**config.mk**
```make
export PLATFORM = asap7
export DESIGN_NAME = divider_ctrl
export DESIGN_NICKNAME = d
export VERILOG_FILES = /design/src/rtl/divider_ctrl.sv
export SDC_FILE = /design/constraint.sdc
export NUM_CORES = 1
export LEC_CHECK = 0
export ABC_AREA = 1
export BUFFER_PORTS_ARGS = -buffer_cell BUFx4_ASAP7_75t_R
export CAP_MARGIN = 20
export CORE_MARGIN = 1
export CORE_UTILIZATION = 49
export CORNER = TC
export CTS_CLUSTER_DIAMETER = 10
export CTS_CLUSTER_SIZE = 8
export DETAILED_ROUTE_END_ITERATION = 10
export PLACE_DENSITY_LB_ADDON = 0.3
export SLEW_MARGIN = 10
export SYNTH_ARGS = -nofsm -noshare
export SYNTH_HDL_FRONTEND = slang
export SYNTH_SLANG_ARGS = --single-unit
export TNS_END_PERCENT = 10
```
**constraint.sdc**
```tcl
# times in ps, capacitances in fF
create_clock -name clk -period 230 [get_ports clk]
set_clock_uncertainty 5 [all_clocks]
set_input_delay 11.5 -clock clk [delete_from_list [all_inputs] [get_ports clk]]
set_output_delay 11.5 -clock clk [all_outputs]
set_load 0.5 [all_outputs]
```
**src/rtl/divider_ctrl.sv**
```systemverilog
// Sequencing FSM for the 8-bit non-restoring shift/add/sub divider datapath.
// Optional macro DIVIDER_CTRL_STEP_EN adds a step input that gates every advance and strobe.
module divider_ctrl #(
    parameter int unsigned WIDTH = 8,
    parameter int unsigned CNT_W = 4
) (
    input  logic             clk,
    input  logic             reset,
`ifdef DIVIDER_CTRL_STEP_EN
    input  logic             step,
`endif
    input  logic             start,
    input  logic [WIDTH-1:0] divisor,
    input  logic             sign_rem,
    output logic             load,
    output logic             shift_en,
    output logic             count_en,
    output logic             add_en,
    output logic             sub_en,
    output logic             final_add,
    output logic             busy,
    output logic             done,
    output logic             dz_err
);

    typedef enum logic [2:0] {
        StIdle,
        StLoad,
        StShift,
        StAddSub,
        StFix,
        StDone
    } state_e;

    localparam logic [CNT_W-1:0] LastIter = CNT_W'(WIDTH - 1);

    state_e           state_q, state_d;
    logic [CNT_W-1:0] cnt_q, cnt_d;
    logic             op_sub_q, op_sub_d;
    logic             dz_err_q, dz_err_d;
    logic             adv;

`ifdef DIVIDER_CTRL_STEP_EN
    assign adv = step;
`else
    assign adv = 1'b1;
`endif

    always_ff @(posedge clk or negedge reset) begin
        if (!reset) begin
            state_q  <= StIdle;
            cnt_q    <= '0;
            op_sub_q <= 1'b1;
            dz_err_q <= 1'b0;
        end else begin
            state_q  <= state_d;
            cnt_q    <= cnt_d;
            op_sub_q <= op_sub_d;
            dz_err_q <= dz_err_d;
        end
    end

    always_comb begin
        state_d  = state_q;
        cnt_d    = cnt_q;
        op_sub_d = op_sub_q;
        dz_err_d = dz_err_q;
        unique case (state_q)
            StIdle: begin
                // Start is accepted in IDLE regardless of step.
                if (start) begin
                    if (divisor != '0) begin
                        dz_err_d = 1'b0;
                        state_d  = StLoad;
                    end else begin
                        dz_err_d = 1'b1;
                        state_d  = StDone;
                    end
                end
            end
            StLoad: begin
                if (adv) state_d = StShift;
            end
            StShift: begin
                // sign_rem is still the pre-shift remainder sign at this edge.
                if (adv) begin
                    op_sub_d = ~sign_rem;
                    state_d  = StAddSub;
                end
            end
            StAddSub: begin
                if (adv) begin
                    if (cnt_q == LastIter) begin
                        cnt_d   = '0;
                        state_d = StFix;
                    end else begin
                        cnt_d   = cnt_q + 1'b1;
                        state_d = StShift;
                    end
                end
            end
            StFix: begin
                if (adv) state_d = StDone;
            end
            StDone: begin
                if (adv) state_d = StIdle;
            end
            default: state_d = StIdle;
        endcase
    end

    always_comb begin
        load      = (state_q == StLoad) && adv;
        shift_en  = (state_q == StShift) && adv;
        count_en  = shift_en;
        sub_en    = (state_q == StAddSub) && op_sub_q && adv;
        add_en    = (state_q == StAddSub) && !op_sub_q && adv;
        final_add = (state_q == StFix) && adv;
        done      = (state_q == StDone) && adv;
        busy      = (state_q == StLoad) || (state_q == StShift) || (state_q == StAddSub) ||
                    (state_q == StFix);
        dz_err    = dz_err_q;
    end

endmodule

```
# ---- After elaboration in Yosys (flattened, before gate mapping)
# Cells that the tools add are included.
dict set report op_classes {
  add_sub_neg 1
  multipliers 0
  n_div 0
  n_lt_le_gt_ge 0
  eq_ne 7
  shift 0
  mux 6
  n_bitwise 1
  n_reduce_logical 9
}
# cell count
set ops {}
lappend ops {{$pmux W3 S5} 1}
lappend ops {{$mux W3} 3}
lappend ops {{$reduce_bool A8 Y1} 1}
lappend ops {{$eq A3 B2 Y1 const B} 2}
lappend ops {{$eq A3 B3 Y1 const B} 2}
lappend ops {{$add A4 B1 Y4 const B} 1}
lappend ops {{$eq A4 B3 Y1 const B} 1}
lappend ops {{$mux W4} 1}
lappend ops {{$eq A3 B1 Y1 const B} 1}
lappend ops {{$logic_not A3 Y1} 1}
lappend ops {{$logic_or A1 B1 Y1} 3}
lappend ops {{$logic_and A1 B1 Y1} 2}
lappend ops {{$ne A2 B2 Y1 const B} 1}
lappend ops {{$reduce_and A2 Y1} 1}
lappend ops {{$logic_not A1 Y1} 1}
lappend ops {{$mux W1} 1}
lappend ops {{$not A1 Y1} 1}
dict set report totals {
  reg_bits 9
  latchBits 0
  ramBits 0
  mem_bits_ro 0
  inputBits 12
  out_inout_bits 9
  wordCells 28
  mem_count 0
}

# ---- Depth between registers and ports, before layout
dict set report logic_depth {
  depth_word 4
  ltp_mapped 5
  depth_no_buf 5
}

# ---- Worst setup path after synthesis
# No wires, ideal clock.
dict set report synth_path {
  path_kind {register to register}
  start {reg state_q[1]}
  end {reg cnt_q[2]}
  arrival_ps 167.4
  required_ps 200.2
  path_slack_ps 32.9
  path_stages_with_launch 6
  n_path_buf 0
  cell_sequence {DFFASRHQNx1 > NOR2x2 > AND2x4 > INVx3 > NOR2x1 > AOI21x1}
}
dict set report synth_via {
  elab_chain_cells 1
}
# item line_no
set synth_rtl {}
lappend synth_rtl {{start: declaration} 37} ;# state_e state_q, state_d;
lappend synth_rtl {{start signal: assignment} 51} ;# state_q <= StIdle;
lappend synth_rtl {{start signal: assignment} 56} ;# state_q <= state_d;
lappend synth_rtl {{$eq A3 B2 Y1} 68} ;# unique case (state_q)
lappend synth_rtl {{end signal: assignment} 57} ;# cnt_q <= cnt_d;
lappend synth_rtl {{end: declaration} 38} ;# logic [CNT_W-1:0] cnt_q, cnt_d;
# No other way between the ends.
# A chain may end at the register's enable or synchronous reset.

# ---- Final worst setup path
dict set report layout_path {
  start {reg state_q[1]}
  end {out add_en}
}
dict set report layout_via {
  elab_chain_cells 2
}
# item line_no
set layout_rtl {}
lappend layout_rtl {{$eq A3 B2 Y1} 117} ;# add_en = (state_q == StAddSub) && !op_sub_q && adv;
lappend layout_rtl {{$logic_and A1 B1 Y1} 117}
lappend layout_rtl {{end: declaration} 18} ;# output logic add_en,
# No other way between the ends.

==> results.md <==
- In this run, synthesis produced a sequential element count of 9.
- The startpoint identified for the worst register-to-register timing path is state_q[1]$_DFFE_PN0P_.
- The number of sinks on the clock net is 9.
- The wire length of the first global-routing pass is 269 um.
- For this run, the number of Yosys warnings is 1.
- The global-route total usage across every layer is 0.05978.
- The average footprint of a synthesized cell is 0.1360 um2.
- In this run the vertical extent of the chip is between 6 and 7 um.
- The utilization after layout is 0.8162.
- Summed over all failing endpoints, the final setup total negative slack is 0 ps.
- In this run, the number of DRC markers left after iteration 0 of detailed routing was 1.
- The end of the worst register-to-register path is cnt_q[1]$_DFFE_PN0P_.
- The floorplan step set the die width to 6.114 um.
- The kind of critical path is flip-flop to output pin.
- Routability-driven placement finished with a final weighted congestion of roughly 0.48.
- After layout, the minimum clock period comes to around 230 ps.
- From synthesis to final layout, the design area changed by 50.62%.
- The region available for standard cell placement spans approximately 15 um2.
- The startpoint kind of the worst setup timing path is a flip-flop.
- The clock passes through at most 2 buffers.
- The placed wire-length estimate is ~120 um.
- The highest cell delay on the worst timing path is 78 ps.
- The number of unique standard cell types used by synthesis is 20.
- 21 I/O pins were placed.
- The filler cell count is a little over 70.
- The ratio of total power to cell area is around 25000 nW/um2.
- The number of hold-slack violations in the final timing report is 0.
- Row generation in the floorplan step produced 14 rows.
- Setup violations remaining at the end of the flow were counted as 0.
- The clock transition time at the flip-flop clock pins of the worst setup and hold paths is about 19 ps.
- The critical path's top delay family is flip-flops.
- The worst-case reg-to-reg path depth is 6.
- The highest achievable clock rate is 4365 MHz.
- Summed over all nets, wire length on M4 after detailed routing comes to approximately 15 um.
- Dividing the detail-routed wire length by the instance count gives around 1.2 um.
- The total M3 wirelength after detailed routing is between 70 and 80 um.
- The critical path goes through BUFx3, NOR2x2, AND3x1, BUFx4f.
- The later pin in the worst-skew pair is clocked with a latency of ~40 ps.
- The commonest non-fill, non-tap cell in the layout is BUFx4_ASAP7_75t_R.
- The flow ran to the end, and the final reports show no timing, DRC or antenna violations.
- After detailed routing, the wire length on M2 is between 50 and 60 um.
- Max-cap violations in this run came to 0.
- In this run the worst setup path terminates at add_en.
- Counting buffers and inverters, the worst setup path is 4 cells deep.
- The pre-antenna-repair detailed-routing pass consisted of 2 iterations.
- The start point of the critical path is state_q[1]$_DFFE_PN0P_.
- The via count of the first global-routing pass is around 630.
- The root buffer cell chosen for the clock tree is BUFx2_ASAP7_75t_R.
- CTS built an H-tree with a depth of 1.
- The via total after detailed routing is between 600 and 700.
- The gate count after technology mapping is ~60.
- The clock buffer count from CTS is 3.
- Dividing the final minimum period by the clock period gives 0.9960.
- In this run the most critical hold path is launched from sign_rem.
- The worst-path maximum fanout is 4.
- In this run the remaining antenna-violating nets after routing total 0.
- The number of diodes is 0.
- The uppermost layer routed is M5.
- The path class of the lowest-slack min-delay path is input port to flip-flop.
- The slew at the pin closest to its max-slew limit is 52.91 ps.
- The share of the Yosys chip area taken by registers is 0.4112.
- The die covers between 30 and 40 um2.
- Setup repair after global routing could not meet its margin everywhere.
- The worst setup path is captured at an output pin.
- Data on the critical path arrives at its endpoint at between 200 and 250 ps.
- VDD sags by at most 6.573 mV.
- The worst slack after detailed placement is around 22 ps.
- Entering global routing, the biggest net connects 10 pins.
- In this run the tightest slew margin relative to its limit is 0.8347.
- The number of max-slew violations in the final report is 0.
- The routed wire length is approximately 160 um.
- Global routing finished with a remaining overflow of 0.
- The slowest cell on the critical path is DFFASRHQNx1_ASAP7_75t_R.
- The TritonCTS clock tree is built.
- The synthesized area is 8.296 um2.
- For flop-to-flop paths, the worst setup slack is ~10 ps.
- In the routed layout, each cell is associated on average with a via count of 4.977.
- The number of nets in the final layout is roughly 110.
- The number of buffers and inverters on the critical path is 2.
- For this configuration, the core starts out at a cell density of 0.5419.
- Data on the critical path is required at its endpoint by 214 ps.
- The number of input and output port buffers inserted is 20.
- The residual DRC count is 0.
- Of the cells placed in the final design, the portion with a size suffix greater than 1 is 0.4950.
- The leakage power summed over all cells is between 10 and 15 nW.
- The minimum setup slack in the final design is approximately 0.9 ps.
- The library cells used most frequently in the layout, excluding fill and tap cells, are BUFx4_ASAP7_75t_R, BUFx2_ASAP7_75t_R, DFFASRHQNx1_ASAP7_75t_R, TIEHIx1_ASAP7_75t_R, NOR2x1_ASAP7_75t_R.
==> worst min path at each step <==
stage                             end  slack [ps]  cells after the start
2_1_floorplan    op_sub_q$_DFFE_PN1P_         -20                      0
3_3_place_gp   state_q[0]$_DFFE_PN0P_           9                      1
3_5_place_dp   state_q[0]$_DFFE_PN0P_           9                      1
4_1_cts          op_sub_q$_DFFE_PN1P_          10                      4
5_1_grt          op_sub_q$_DFFE_PN1P_           9                      4
6_report         op_sub_q$_DFFE_PN1P_          10                      4
==> synthesized netlist by cell type <==
cell type | n | area, um2
AND2x2_ASAP7_75t_R | 4 | 0.3499
AND2x4_ASAP7_75t_R | 1 | 0.1458
AND3x1_ASAP7_75t_R | 5 | 0.4374
AO21x1_ASAP7_75t_R | 1 | 0.08748
AOI211x1_ASAP7_75t_R | 1 | 0.1750
AOI21x1_ASAP7_75t_R | 4 | 0.4666
BUFx2_ASAP7_75t_R | 1 | 0.07290
BUFx6f_ASAP7_75t_R | 2 | 0.2916
DFFASRHQNx1_ASAP7_75t_R | 9 | 3.412
INVx1_ASAP7_75t_R | 8 | 0.3499
INVx3_ASAP7_75t_R | 2 | 0.1458
NAND2x1_ASAP7_75t_R | 5 | 0.4374
NAND2x2_ASAP7_75t_R | 1 | 0.1458
NAND3x1_ASAP7_75t_R | 1 | 0.1604
NOR2x1_ASAP7_75t_R | 9 | 0.7873
NOR2x2_ASAP7_75t_R | 2 | 0.2916
OA21x2_ASAP7_75t_R | 1 | 0.1021
OAI21x1_ASAP7_75t_R | 2 | 0.2333
TIEHIx1_ASAP7_75t_R | 1 | 0.04374
XNOR2x2_ASAP7_75t_R | 1 | 0.1604
==> registers in the layout, indices dropped and copies added, names as in the netlist <==
name	flops
state_q	3
dz_err	1
op_sub_q	1
cnt_q	4
==> repair_timing <==
action / 4_1_cts / 5_1_grt
hold buffers: 5 / 0
setup buffers: 5 / 1
pin swaps: 2 / 2
endpoints found under the setup margin: 4 / 7
resized for setup: 1 / 4
endpoints found under the hold margin: 11 / 0
==> area by class of cell <==
class,instances,area (um2),share of cell area
multi-input combinational,38,4.053,0.3244
sequential,9,3.412,0.2730
timing repair buffer,31,3.018,0.2415
tap,28,0.8165,0.06534
inverter,10,0.5103,0.04084
tie,9,0.3937,0.03151
clock buffer,4,0.2916,0.02334
==> metal layers <==
metal  track usage  vias to the layer above
M6               0                        0
M1               -                      255
M5         0.03155                        0
M4         0.02834                       10
M3          0.1169                       43
M7               0                        -
M2          0.1182                      334
==> metrics by stage <==
step / area [um2] / power [W] / hold slack, ps / instances
6_report: 12.50 / 0.0003099 / 9.935 / 129
5_1_grt: 12.50 / 0.0003215 / 8.885 / 129
4_1_cts: 12.31 / 0.0003017 / 9.997 / 128
3_5_place_dp: 11.14 / 0.0002494 / 9.459 / 114
3_3_place_gp: 11.14 / 0.0002477 / 9.300 / 114
2_1_floorplan: 8.646 / 0.0002172 / -20.17 / 69
==> worst reg2reg max path, stage delays in order, from the launching register on <==
cell,delay (ps)
DFFASRHQNx1_ASAP7_75t_R,78
BUFx3_ASAP7_75t_R,33
NOR2x2_ASAP7_75t_R,15
AND2x4_ASAP7_75t_R,27
INVx3_ASAP7_75t_R,10
OAI21x1_ASAP7_75t_R,11
AND2x2_ASAP7_75t_R,23
==> power breakdown <==
group	total [W]	leakage [nW]	switching, W	internal [W]
Combinational	0.000186	8.22	0.0000852	0.000101
Sequential	0.0000900	1.55	0.0000182	0.0000718
Clock	0.0000337	0.273	0.0000161	0.0000176
Total	0.000310	10.0	0.000120	0.000190
==> kinds of logic after synthesis <==
group                  share of synthesized area
buffers and inverters                     0.1037
AO/OA/AOI/OAI                             0.1283
other                                   0.005272
flip-flops                                0.4112
AND/OR/NAND/NOR                           0.3322
XOR/XNOR                                 0.01933
(Power assumes the default switching activity.)
